--- config.mk ---
export PLATFORM = asap7
export DESIGN_NAME = instr_decode_pipe
export DESIGN_NICKNAME = d
export VERILOG_FILES = /design/src/rtl/instr_decode_pipe.sv
export SDC_FILE = /design/constraint.sdc
export NUM_CORES = 1
export LEC_CHECK = 0
export ABC_AREA = 1
export BUFFER_PORTS_ARGS = -buffer_cell BUFx4_ASAP7_75t_R
export CORE_ASPECT_RATIO = 1.25
export CORE_MARGIN = 1
export CORE_UTILIZATION = 30
export CORNER = BC
export DETAILED_ROUTE_END_ITERATION = 10
export GPL_ROUTABILITY_DRIVEN = 0
export PLACE_DENSITY_LB_ADDON = 0.25
export SETUP_SLACK_MARGIN = 2.0
export SYNTH_ARGS = -nofsm -noshare
export SYNTH_HDL_FRONTEND = slang
export SYNTH_SLANG_ARGS = --single-unit
--- constraint.sdc ---
# times in ps, capacitances in fF
create_clock -name clk -period 340 [get_ports clk]
set_clock_uncertainty 15 [all_clocks]
set_input_delay 34 -clock clk [delete_from_list [all_inputs] [get_ports clk]]
set_output_delay 34 -clock clk [all_outputs]
set_load 2 [all_outputs]
--- src/rtl/instr_decode_pipe.sv ---
// Purpose: registers one MPU instruction behind valid/ready and decodes it, with wrong-path squash after taken jumps.
// Latency: an instruction accepted on edge N is presented (out_valid, decode) from edge N onward.
// Backpressure: stall holds a live instruction in place and drops in_ready; otherwise one instruction per cycle.
module instr_decode_pipe #(
  parameter int unsigned SQUASH = 1,   // wrong-path instructions dropped after a taken jump (0..3)
  parameter int unsigned CNT_W  = 16   // performance counter width
) (
  input  logic             clk,
  input  logic             reset_n,
  input  logic [7:0]       instr,
  input  logic             in_valid,
  output logic             in_ready,
  input  logic             stall,
  input  logic             jmp_taken,
  output logic             out_valid,
  output logic [7:0]       ir,
  output logic [8:0]       reg_en,
  output logic [3:0]       source_sel,
  output logic             i_sel,
  output logic             x_sel,
  output logic             y_sel,
  output logic             jmp,
  output logic             jmp_nz,
  output logic [3:0]       ir_nibble,
  output logic             nop_hit,
  output logic [CNT_W-1:0] retire_count,
  output logic [CNT_W-1:0] nop_count
);

  localparam logic [1:0]       SQ_LOAD = 2'(SQUASH);
  localparam logic [3:0]       SRC_PM_DATA = 4'd8;
  localparam logic [3:0]       SRC_I_PINS  = 4'd9;
  localparam logic [3:0]       SRC_NONE    = 4'd10;
  localparam logic [CNT_W-1:0] CNT_ONE     = {{(CNT_W-1){1'b0}}, 1'b1};

  // Register code 4 is r when read but o_reg when written, so its enable lives in bit 8.
  function automatic logic [8:0] dest_mask(input logic [2:0] d);
    if (d == 3'd4) dest_mask = 9'h100;
    else           dest_mask = 9'h001 << d;
  endfunction

  logic [7:0]       ir_q, ir_d;
  logic             out_valid_q, out_valid_d;
  logic [1:0]       squash_cnt_q, squash_cnt_d;
  logic [CNT_W-1:0] retire_cnt_q, retire_cnt_d;
  logic [CNT_W-1:0] nop_cnt_q, nop_cnt_d;

  logic             accept, retire, squash_trig;

  // Raw decode of the register before gating by out_valid.
  logic [8:0]       re_raw;
  logic [3:0]       ss_raw;
  logic             isel_raw, xsel_raw, ysel_raw, jmp_raw, jnz_raw, nop_raw;
  logic [2:0]       dst, src;

  // Combinational decode of the instruction register.
  always_comb begin
    re_raw   = 9'h000;
    ss_raw   = SRC_NONE;
    isel_raw = 1'b0;
    xsel_raw = 1'b0;
    ysel_raw = 1'b0;
    dst      = 3'd0;
    src      = 3'd0;
    jmp_raw  = (ir_q[7:4] == 4'b1110);
    jnz_raw  = (ir_q[7:4] == 4'b1111);
    nop_raw  = (ir_q == 8'hC8) || (ir_q == 8'hCF) || (ir_q == 8'hD8) || (ir_q == 8'hDF);
    if (!ir_q[7]) begin
      // load 0dddnnnn: immediate comes from program memory
      dst    = ir_q[6:4];
      re_raw = dest_mask(dst);
      ss_raw = SRC_PM_DATA;
      if (dst == 3'd7) begin
        re_raw[6] = 1'b1;
        isel_raw  = 1'b1;
      end
    end else if (ir_q[7:6] == 2'b10) begin
      // mov 10dddsss: dm accesses are addressed through i, so i is touched too
      dst    = ir_q[5:3];
      src    = ir_q[2:0];
      re_raw = dest_mask(dst);
      if (dst == 3'd7 || (src == 3'd7 && dst != 3'd6)) begin
        re_raw[6] = 1'b1;
        isel_raw  = 1'b1;
      end
      // mov r->o_reg is a real move; any other self-move reads the input pins
      if (dst == 3'd4 && src == 3'd4) ss_raw = 4'd4;
      else if (dst == src)            ss_raw = SRC_I_PINS;
      else                            ss_raw = {1'b0, src};
    end else if (ir_q[7:5] == 3'b110) begin
      // ALU 110xyfff: result always lands in r
      re_raw[4] = 1'b1;
      xsel_raw  = ir_q[4];
      ysel_raw  = ir_q[3];
    end
  end

  // Gate every decode output while the register does not hold a live instruction.
  always_comb begin
    out_valid  = out_valid_q;
    ir         = ir_q;
    ir_nibble  = ir_q[3:0];
    reg_en     = out_valid_q ? re_raw   : 9'h000;
    source_sel = out_valid_q ? ss_raw   : SRC_NONE;
    i_sel      = out_valid_q & isel_raw;
    x_sel      = out_valid_q & xsel_raw;
    y_sel      = out_valid_q & ysel_raw;
    jmp        = out_valid_q & jmp_raw;
    jmp_nz     = out_valid_q & jnz_raw;
    nop_hit    = out_valid_q & nop_raw;
    retire_count = retire_cnt_q;
    nop_count    = nop_cnt_q;
  end

  // Handshake, squash and pipeline-register next state.
  always_comb begin
    in_ready     = !out_valid_q || !stall;
    accept       = in_valid && in_ready;
    retire       = out_valid_q && !stall;
    squash_trig  = retire && (jmp || jmp_nz) && jmp_taken;
    ir_d         = ir_q;
    out_valid_d  = out_valid_q;
    squash_cnt_d = squash_cnt_q;
    if (squash_trig) squash_cnt_d = SQ_LOAD;
    if (accept) begin
      // An instruction accepted in the trigger cycle is already on the wrong path.
      ir_d = instr;
      if (squash_cnt_d == 2'd0) begin
        out_valid_d = 1'b1;
      end else begin
        out_valid_d  = 1'b0;
        squash_cnt_d = squash_cnt_d - 2'd1;
      end
    end else if (retire) begin
      out_valid_d = 1'b0;
    end
  end

  // Saturating retire and NOP counters.
  always_comb begin
    retire_cnt_d = retire_cnt_q;
    nop_cnt_d    = nop_cnt_q;
    if (retire && !(&retire_cnt_q))          retire_cnt_d = retire_cnt_q + CNT_ONE;
    if (retire && nop_raw && !(&nop_cnt_q))  nop_cnt_d    = nop_cnt_q + CNT_ONE;
  end

  // State registers; reset discards any pending instruction and squash.
  always_ff @(posedge clk or negedge reset_n) begin
    if (!reset_n) begin
      ir_q         <= 8'h00;
      out_valid_q  <= 1'b0;
      squash_cnt_q <= 2'd0;
      retire_cnt_q <= '0;
      nop_cnt_q    <= '0;
    end else begin
      ir_q         <= ir_d;
      out_valid_q  <= out_valid_d;
      squash_cnt_q <= squash_cnt_d;
      retire_cnt_q <= retire_cnt_d;
      nop_cnt_q    <= nop_cnt_d;
    end
  end

endmodule

==> impl_metrics.yaml, run 1 <==
die:
  floorplan.io_pins: 78
  num_rows: 51
  die-area_um2: 211
  die_width_um: 13.2
  dieHeight_um: 16.0
  core_area_um2: 153
  starting_density_of_the_core_pct: 30.6
worst_hold_path:
  hold_depth: 3
  class_of_the_worst_hold_path: "in2reg"
setup_path:
  timing.critical_path.required_ps: 291
  critical_path.endpoint_type: "output pin"
  crit_path_class: "reg2out"
  worstPathArrival_ps: 228
  cell_chain_critical_path: "INVx1, NOR2x1, INVx1, AO21x1, AOI21x1, OA21x2, BUFx4"
  reg2regPathDepth: 8
  worst_path_largest_cell_delay_ps: 61
  crit_slowest_cell: "DFFASRHQNx1"
  critical_path.most_common_cell: "INVx1"
  largest_driver_fanout_on_the_critical_path: 7
  worstSetupStartpointType: "flop"
sta:
  fmaxAchievable_mhz: 3610
  slew_headroom_pct: 66.2
  fin_crit_sh_pct: 81.4
  tightestPinTransition_ps: 108
  finalHoldViolations: 0
  setup_viol: 0
  period_needed_ps: 277
  unrepaired_setup_endpoints_after_global_routing: "no"
  maxSlewViolCount: 0
  setup_total_negative_slack_ps: 0
  final_critical_path_setup_slack_ps: 63.3
pwr:
  power.share.switching_pct: 41.7
  power_density_mw_per_mm2: 11100
  vdd_ir_drop_max_mv: 3.46
  p_clk_share_pct: 15.7
  comb_power_share_pct: 49.3
  total_leakage_power_nw: 33.1
  total_net_switching_power_w: 0.000276
  intPower_w: 0.000386
  part_of_the_total_power_dissipated_in_sequential_elements_pct: 35.0
detailed_routing:
  routed_via_density: 5.87
  drtPass1Iterations: 4
  drc_errors: 0
  drt-wirelength-per-cell_um: 1.70
  routed-via-count: 3399
  ant_nets: 0
  route.final.wire_length_um: 985
  drt_iter0_drc: 27
grt:
  grt_busiest_layer: "M3"
  grt-ovfl-total: 0
  grt_max_degree: 43
  global_route_wire_length_before_repair_mm: 1.60
  first_global_vias: 3322
  gr-usage-m2_pct: 12.1
  groute.layer.m4.usage_pct: 2.10
  groute.usage.overall_pct: 5.81
  gr-usage-m3_pct: 12.1
layout:
  fin_nets: 490
  finalCoreUtilization_pct: 38.9
  n_diodes: 0
  post_route_cells_drive_above_1_share_pct: 35.4
  layout.area.seq_um2: 16.3
  multi_input_area_um2: 26.2
  final-instance-count-excl-fill: 579
  filler_cell_count: 769
  design_area_um2: 59.6
  flow.area_growth_from_synthesis_pct: 27.1
clock_network:
  cts.hold.buffers_added: 2
  cts.repair.resized: 0
  tritoncts.num_buffers: 5
  insertion_delay_ps: 44
  post-cts-setup-buffers: 0
  clk_path_buf_depth: 2
  clock_tree_from_tritoncts: "built"
  worst_setup_hold_path_clk_slew_ps: 20
  ctsRootBufferMaster: "BUFx4"
  htreeDepth: 2
  numClockSinks: 43
synthesis:
  synth_warnings: 1
  count_of_mapped_cells_out_of_synthesis: 356
  mappedNetlistArea_um2: 46.9
  synth-seq-cells: 43
  yosysUniqueCellTypes: 32
  synthFlopType: "DFFASRHQNx1"
  synth.yosys.seq_area_share_pct: 34.8
  postSynth.asyncResetShare_pct: 100
  avgSynthCellArea_um2: 0.132
placement:
  dp_slack_ps: 95.3
  place_hpwl_um: 768
  place_inst: 563
  place_area_um2: 58.3
  place.port_buffers: 77
flow_run:
  drv_cap: 0
run_status:
  run_status: "completed"
-- final cells by class --
type	count	area share, %
clock inverters	1	0.122
well taps	102	4.99
clock buffers	6	0.979
inverters	59	4.92
flip-flops and latches	43	27.4
multi-input cells	238	44.0
repair buffers	87	14.4
tie cells	43	3.16
-- cells in the mapped netlist, drive strengths merged, types with 3 or more instances --
cell	instances	area, µm²
INV	59	2.93
NOR2	54	4.96
DFFASRHQN	43	16.3
OAI21	36	4.20
AND3	23	2.01
NAND2	23	2.30
XOR2	23	3.69
AND2	16	1.40
AO21	15	1.31
AOI21	15	1.75
BUF	15	1.37
NAND3	10	1.74
AND4	5	0.525
AO32	5	0.583
OA21	4	0.408
NOR3	3	0.744
-- through the flow --
stage	power [W]	hold WS (ps)
CTS	0.000667	0.0633
finish	0.000662	0.950
global route	0.000689	0.0118
detailed placement	0.000563	22.4
floorplan	0.000465	2.10
global placement	0.000561	22.4
-- metal layers --
layer	wire [µm]	part of all wire (%)
M6	0	0
M7	0	0
M2	368	37
M3	507	51
M4	73	7.4
M5	36	3.7
-- registers in the layout (all words and copies together), names as in the netlist --
signal and cells:
out_valid 1, nop_count 16, ir 8, retire_count 16, squash_cnt_q 2
-- placed cells by master (no fill, tap or decap), drive strengths merged --
cell type and count:
OR3 2, TIEHI 43, BUF 93, AND3 23, OR2 1, AND2 16, INV 60, OAI21 36
XOR2 23, NOR3 3, AO21 15, AND4 5, OA21 4, OR4 2, NAND2 23, DFFASRHQN 43
AO32 5, XNOR2 1, AOI21 15, NOR2 54, NAND3 10
-- worst paths after layout --
check | slack (ps) | start | to
max | 63 | ir[6] | i_sel
min | 0.9 | instr[3] | ir[3]
max reg2reg | 94 | nop_count[1] | nop_count[13]
min reg2reg | 22 | nop_count[15] | nop_count[15]
max in group asynchronous | 257 | reset_n | nop_count[11]
min in group asynchronous | 11 | reset_n | nop_count[12]
-- kinds of logic after synthesis --
| group | share of synthesized area, % |
|---|---|
| and+or+nand+nor | 30.2 |
| AOI/OAI and AO/OA | 17.6 |
| buffers and inverters | 9.17 |
| DFF | 34.8 |
| xor gates and xnor gates | 8.21 |
| other | 0.0933 |
-- power groups by stage --
| stage | Combinational, W | Clock (W) | Sequential (W) |
|---|---|---|---|
| CTS | 0.000328 | 0.000107 | 0.000232 |
| finish | 0.000327 | 0.000104 | 0.000231 |
| global route | 0.000343 | 0.000112 | 0.000234 |
| global placement | 0.000326 | 0 | 0.000236 |
| detailed placement | 0.000327 | 0 | 0.000236 |
| floorplan | 0.000237 | 0 | 0.000228 |
-- worst max-delay path: cells and delay by family (launching register included) --
kind,cells,cell delay (ps)
flip-flops,1,61
AO/OA/AOI/OAI,3,50
AND/OR/NAND/NOR,1,22
buffers and inverters,3,50
No activity file was read; power rests on OpenSTA's default activity.
==> run 2: changes to the inputs <==
==> constraint.sdc (replaced) <==
# times in ps, capacitances in fF
create_clock -name clk -period 230 [get_ports clk]
set_clock_uncertainty 15 [all_clocks]
set_input_delay 23 -clock clk [delete_from_list [all_inputs] [get_ports clk]]
set_output_delay 23 -clock clk [all_outputs]
set_load 2 [all_outputs]
==> run 2 against run 1 <==
The flow now finishes with violations (setup timing). Sequential share of layout area decreased by 1.6 points. Combinational power increased by 62%. Core utilization increased by 2.5 points. Sequential power increased by 44%. Cell count increased by 6.4%. Final area increased by 6.4%. Critical path depth decreased by 1. Register-to-register slack got worse by 80 ps. Routed wire length increased by 4.7%. Global-route usage increased by 0.35 points. Via count increased by 3.1%. Clock-buffer cell count unchanged.
==> impl_metrics.yaml, run 2 (synthesis gave the netlist of run 1 again) <==
run_status:
  run_status: "complete, but fails checks"
  violations: "setup timing"
detailed_routing:
  routed_via_density: 5.69
  drt-wirelength-per-cell_um: 1.67
  drc_errors: 0
  wl_m4_um: 59
  wl_m2_um: 387
  m3_length_um: 550
  routed-via-count: 3504
  drtPass1Iterations: 2
  ant_nets: 0
  route.final.wire_length_mm: 1.03
  drt_iter0_drc: 50
pwr:
  total_leakage_power_nw: 37.9
  intPower_w: 0.000600
  part_of_the_total_power_dissipated_in_sequential_elements_pct: 32.6
  power.share.switching_pct: 41.3
  power_density_mw_per_mm2: 16100
  comb_power_share_pct: 51.8
  total_net_switching_power_w: 0.000422
  p_clk_share_pct: 15.6
  vdd_ir_drop_max_mv: 4.48
  total_power_w: 0.00102
clock_network:
  insertion_delay_ps: 43
  htreeDepth: 2
  tritoncts.num_buffers: 5
  ctsRootBufferMaster: "BUFx4"
  clk_path_buf_depth: 2
  numClockSinks: 43
  clock_tree_from_tritoncts: "built"
  worst_setup_hold_path_clk_slew_ps: 20
die:
  die-area_um2: 211
  num_rows: 51
  floorplan.io_pins: 78
  starting_density_of_the_core_pct: 30.6
  die_width_um: 13.2
  core_area_um2: 153
  dieHeight_um: 16.0
setup_path:
  crit_path_class: "reg2out"
  crit_slowest_cell: "DFFASRHQNx1"
  worstSetupStartpointType: "flop"
  timing.critical_path.required_ps: 192
  largest_driver_fanout_on_the_critical_path: 4
  critical_path.endpoint_type: "output pin"
  cell_chain_critical_path: "BUFx3, XOR2x2, OR3x1, AO21x1, AO21x1, BUFx4f"
  critPathBufInv: 2
  critical_path.most_common_cell: "AO21x1"
  critical-path-top-delay-family: "flip-flops"
  worst_path_largest_cell_delay_ps: 45
  worstPathArrival_ps: 205
grt:
  global_route_wire_length_before_repair_mm: 1.70
  groute.usage.overall_pct: 6.16
  first_global_vias: 3533
  grt-ovfl-total: 0
  grt_max_degree: 44
placement:
  place_hpwl_um: 793
  place.port_buffers: 77
  dp_slack_ps: 14.8
sta:
  maxSlewViolCount: 0
  final_critical_path_setup_slack_ps: -13.4
  finalHoldViolations: 0
  tightestPinTransition_ps: 150
  fmaxAchievable_mhz: 4110
  unrepaired_setup_endpoints_after_global_routing: "yes"
  fin_crit_sh_pct: 106
  worst_hold_margin_ps: 1.76
  slew_headroom_pct: 53.2
  period_needed_ps: 243
  setup_viol: 11
layout:
  filler_cell_count: 805
  multi_input_area_um2: 26.4
  layout.area.seq_um2: 16.3
  flow.area_growth_from_synthesis_pct: 35.2
  post_route_cells_drive_above_1_share_pct: 40.9
  layout_common_cells: "75 x BUFx4, 48 x NOR2x1, 43 x DFFASRHQNx1, 43 x TIEHIx1, 40 x INVx1"
  n_diodes: 0
  fin_nets: 526
  most_common_library_cell_in_the_layout_ignoring_fill_and_taps: "BUFx4"
flow_run:
  drv_cap: 0
worst_hold_path:
  class_of_the_worst_hold_path: "in2reg"
run 2: changes by cell type in the layout (fill, tap and decap cells not counted), sizes merged:
| cell | delta |
|---|---|
| BUF | +36 |
| INV | +1 |
run 2: worst paths after layout:
| kind | cells past startpoint | slack [ps] | end | start |
|---|---|---|---|---|
| max | 6 | -13 | source_sel[1] | ir[5] |
| max reg2reg | 8 | 13 | nop_count[0] | nop_count[0] |
| max in group asynchronous | 3 | 151 | retire_count[14] | reset_n |
| min in group asynchronous | 3 | 17 | nop_count[12] | reset_n |
| min | 4 | 2 | ir[4] | instr[4] |
| min reg2reg | 1 | 22 | nop_count[15] | nop_count[15] |
run 2: repair_timing:
action	CTS	global route
setup buffers	16	8
hold buffers	12	0
resized for setup	12	4
gates cloned	0	0
hold endpoints to repair	52	0
endpoints found under the setup margin	15	25
pin swaps	9	4
run 2: area by class of cell:
cell class / instances / area share [%]
clock inverter: 2 / 0.230
sequential: 43 / 25.7
tap: 102 / 4.69
inverter: 59 / 4.67
multi-input combinational: 238 / 41.6
timing repair buffer: 123 / 19.2
clock buffer: 6 / 0.920
tie: 43 / 2.97
run 2: per-layer routing:
metal  track usage (%)  part of all wire, %  vias to the layer above
M1                   -                    -                     1397
M2                12.9                   38                     1924
M3                13.2                   53                      138
M4                2.07                  5.7                       45
M5                1.76                  3.3                        0
M6                   0                    0                        0
M7                   0                    0                        -
run 2: metrics by stage:
stage / cell area [µm²] / TNS, ps / instances / util, %
after floorplan: 48.7 / 0 / 398 / -
after global placement: 59.1 / 0 / 572 / 38.6
after detailed placement: 59.1 / 0 / 572 / 38.6
after CTS: 62.5 / -87.2 / 608 / 40.8
after global routing: 63.4 / -160 / 616 / 41.4
final: 63.4 / -86.5 / 616 / 41.4
run 2: worst reg2reg max path, stage delays in order, from the launching register on:
cell,delay [ps]
DFFASRHQNx1,58
NOR2x2,17
NAND2x2,17
NOR3x2,19
INVx3,10
NOR2x2,12
BUFx3,22
NOR2x1,11
XOR2x2,25
run 2: power groups by stage:
stage          Clock [W]  Sequential [W]  Combinational (W)
2_1_floorplan          0        0.000336           0.000351
6_report        0.000160        0.000333           0.000529
5_1_grt         0.000174        0.000337           0.000556
3_3_place_gp           0        0.000348           0.000485
4_1_cts         0.000166        0.000333           0.000530
3_5_place_dp           0        0.000349           0.000488
==> run 3: changes to the inputs <==
--- a/config.mk
+++ b/config.mk
@@ -5,7 +5,6 @@
 export SDC_FILE = /design/constraint.sdc
 export NUM_CORES = 1
 export LEC_CHECK = 0
-export ABC_AREA = 1
 export BUFFER_PORTS_ARGS = -buffer_cell BUFx4_ASAP7_75t_R
 export CORE_ASPECT_RATIO = 1.25
 export CORE_MARGIN = 1
==> run 3 against run 2 <==
The flow still finishes with violations (setup timing). Synthesized cell count down 20%. Total power up 7.6%. Non-clock buffer count up 14. Hold slack better by 1.7 ps. Area after synthesis down 18%. First-iteration DRC count up 66%. Register-to-register slack worse by 4 ps. Critical path depth unchanged. Cell count down 10%. Clock-buffer cell count up 2. Core utilization up 3.7 points. Global-route usage up 0.18 points. Critical path type unchanged. Critical endpoint is now source_sel[2].
==> impl_metrics.yaml, run 3 <==
detailed_routing:
  ant_nets: 0
  drtPass1Iterations: 2
  routed_via_density: 5.67
  drc_errors: 0
  drt_iter0_drc: 83
  route.final.wire_length_um: 911
  drt-wirelength-per-cell_um: 1.65
  routed-via-count: 3131
placement:
  dp_slack_ps: 15.7
  place_hpwl_um: 701
  place.port_buffers: 77
  place_inst: 506
pwr:
  vdd_ir_drop_max_mv: 5.44
  power_density_mw_per_mm2: 19500
  comb_power_share_pct: 50.1
  total_leakage_power_nw: 34.8
  intPower_w: 0.000718
  total_net_switching_power_w: 0.000382
  part_of_the_total_power_dissipated_in_sequential_elements_pct: 33.3
  power.share.switching_pct: 34.7
  p_clk_share_pct: 16.6
clock_network:
  numClockSinks: 43
  insertion_delay_ps: 42
  clock_tree_from_tritoncts: "built"
  ctsRootBufferMaster: "BUFx4"
  tritoncts.num_buffers: 5
  clk_path_buf_depth: 2
  worst_setup_hold_path_clk_slew_ps: 18
  htreeDepth: 2
sta:
  fin_crit_sh_pct: 103
  fmaxAchievable_mhz: 4220
  setup_viol: 6
  final_critical_path_setup_slack_ps: -7.08
  slew_headroom_pct: 54.5
  maxSlewViolCount: 0
  period_needed_ps: 237
  finalHoldViolations: 0
  unrepaired_setup_endpoints_after_global_routing: "yes"
  tightestPinTransition_ps: 146
grt:
  grt-ovfl-total: 0
  grt_max_degree: 44
  global_route_wire_length_before_repair_mm: 1.45
  first_global_vias: 3039
  groute.usage.overall_pct: 6.33
flow_run:
  drv_cap: 0
layout:
  most_common_library_cell_in_the_layout_ignoring_fill_and_taps: "BUFx4"
  n_diodes: 0
  layout_common_cells: "75 x BUFx4, 46 x INVx1, 43 x DFFASRHQNx1, 43 x TIEHIx1, 33 x BUFx3"
  finalCoreUtilization_pct: 45.0
  fin_nets: 472
  post_route_cells_drive_above_1_share_pct: 46.5
  final-instance-count-excl-fill: 552
  flow.area_growth_from_synthesis_pct: 46.8
synthesis:
  synth.yosys.seq_area_share_pct: 42.3
  synthFlopType: "DFFASRHQNx1"
  count_of_mapped_cells_out_of_synthesis: 286
  synthMostInstantiatedCell: "INVx1"
  synth-seq-cells: 43
  yosys-top-cells-count: "49 x INVx1, 43 x DFFASRHQNx1, 25 x AND3x1"
  avgSynthCellArea_um2: 0.135
  yosysUniqueCellTypes: 30
  synth_top_cell_area_share_pct: 42.3
  synth_warnings: 1
  postSynth.asyncResetShare_pct: 100
  mappedNetlistArea_um2: 38.5
  synth.largest_area_cell: "DFFASRHQNx1"
  yosys-top-cells-area: "DFFASRHQNx1 42%, XNOR2x2 9.2%, AND3x1 5.7%"
run_status:
  run_status: "complete, but fails checks"
  violations: "setup timing"
setup_path:
  timing.critical_path.required_ps: 192
  critical_path.endpoint_type: "output pin"
  crit_path_class: "reg2out"
  largest_driver_fanout_on_the_critical_path: 4
  worstSetupStartpointType: "flop"
  worstPathArrival_ps: 199
die:
  die-area_um2: 178
  floorplan.io_pins: 78
  dieHeight_um: 14.7
  die_width_um: 12.1
  core_area_um2: 125
  num_rows: 46
  starting_density_of_the_core_pct: 30.7
worst_hold_path:
  class_of_the_worst_hold_path: "in2reg"
-- run 3: changes by cell type after synthesis, sizes merged, moves of 11 or more --
cell,previous run,this run
OAI21,36,6
OR3,2,15
AOI21,15,4
OR4,2,13
NOR2,54,10
XOR2,23,0
NAND2,23,10
XNOR2,1,25
-- run 3: logic make-up (layout without fill, tap and decap cells) --
family                 Yosys count  in the layout  synth area share (%)
AND/OR/NAND/NOR                115            115                  28.7
buffers and inverters           64            196                  8.41
flip-flops                      43             43                  42.3
AO/OA/AOI/OAI                   38             38                  9.89
XOR/XNOR                        25             25                  10.5
other                            1             43                 0.114
-- run 3: power groups by stage --
stage / combinational, W / clock (W) / sequential (W)
2_1_floorplan: 0.000306 / 0 / 0.000380
3_3_place_gp: 0.000503 / 0 / 0.000374
3_5_place_dp: 0.000506 / 0 / 0.000375
4_1_cts: 0.000548 / 0.000188 / 0.000366
5_1_grt: 0.000575 / 0.000197 / 0.000370
6_report: 0.000552 / 0.000182 / 0.000366
-- run 3: layer usage --
layer | share of wire, % | vias to the layer above | global-route usage, % | routed length [µm]
M1 | - | 1234 | - | -
M2 | 36 | 1723 | 13.0 | 324
M3 | 53 | 128 | 13.7 | 485
M4 | 6.9 | 46 | 1.78 | 63
M5 | 4.1 | 0 | 2.23 | 37
M6 | 0 | 0 | 0 | 0
M7 | 0 | - | 0 | 0
-- run 3: area by class of cell --
cell class	count	area, µm²
Tie cell	43	1.88
Timing Repair Buffer	137	13.2
Clock buffer	8	0.889
Inverter	51	2.36
Multi-Input combinational cell	178	19.2
Tap cell	92	2.68
Sequential cell	43	16.3
Fill cell	678	68.9
-- run 3: worst max-delay path: stages (launching register included) --
cell and delay [ps]:
DFFASRHQNx1 47, BUFx3 20, XNOR2x2 27, AND3x4 19
NAND2x2 9, AND3x1 20, BUFx4f 14
-- run 3: path summary, 6_finish.rpt --
kind	startpoint	endpoint	slack, ps	cells after the start
max	ir[3]	source_sel[2]	-7	6
min	in_valid	squash_cnt_q[0]	3	3
max reg2reg	ir[6]	nop_count[2]	9	6
min reg2reg	retire_count[15]	retire_count[15]	25	1
max in group asynchronous	reset_n	retire_count[11]	153	3
min in group asynchronous	reset_n	nop_count[14]	19	3
-- run 3: per-stage QoR --
step / hold slack (ps) / setup TNS (ps) / instance area [µm²] / power [W]
2_1_floorplan: -8.90 / 0 / 40.3 / 0.000685
3_3_place_gp: 23.9 / 0 / 51.8 / 0.000878
3_5_place_dp: 24.4 / 0 / 51.8 / 0.000881
4_1_cts: 2.22 / -32.2 / 56.0 / 0.00110
5_1_grt: 1.67 / -65.2 / 56.5 / 0.00114
6_report: 3.49 / -24.3 / 56.5 / 0.00110
-- run 3: timing repair --
item                                    in CTS  in global routing
pin swaps                                    8                  3
hold buffers                                21                  0
hold endpoints to repair                    52                  0
cloned                                       1                  0
endpoints found under the setup margin      14                 13
setup buffers                               12                  5
gates resized for setup                     21                  6
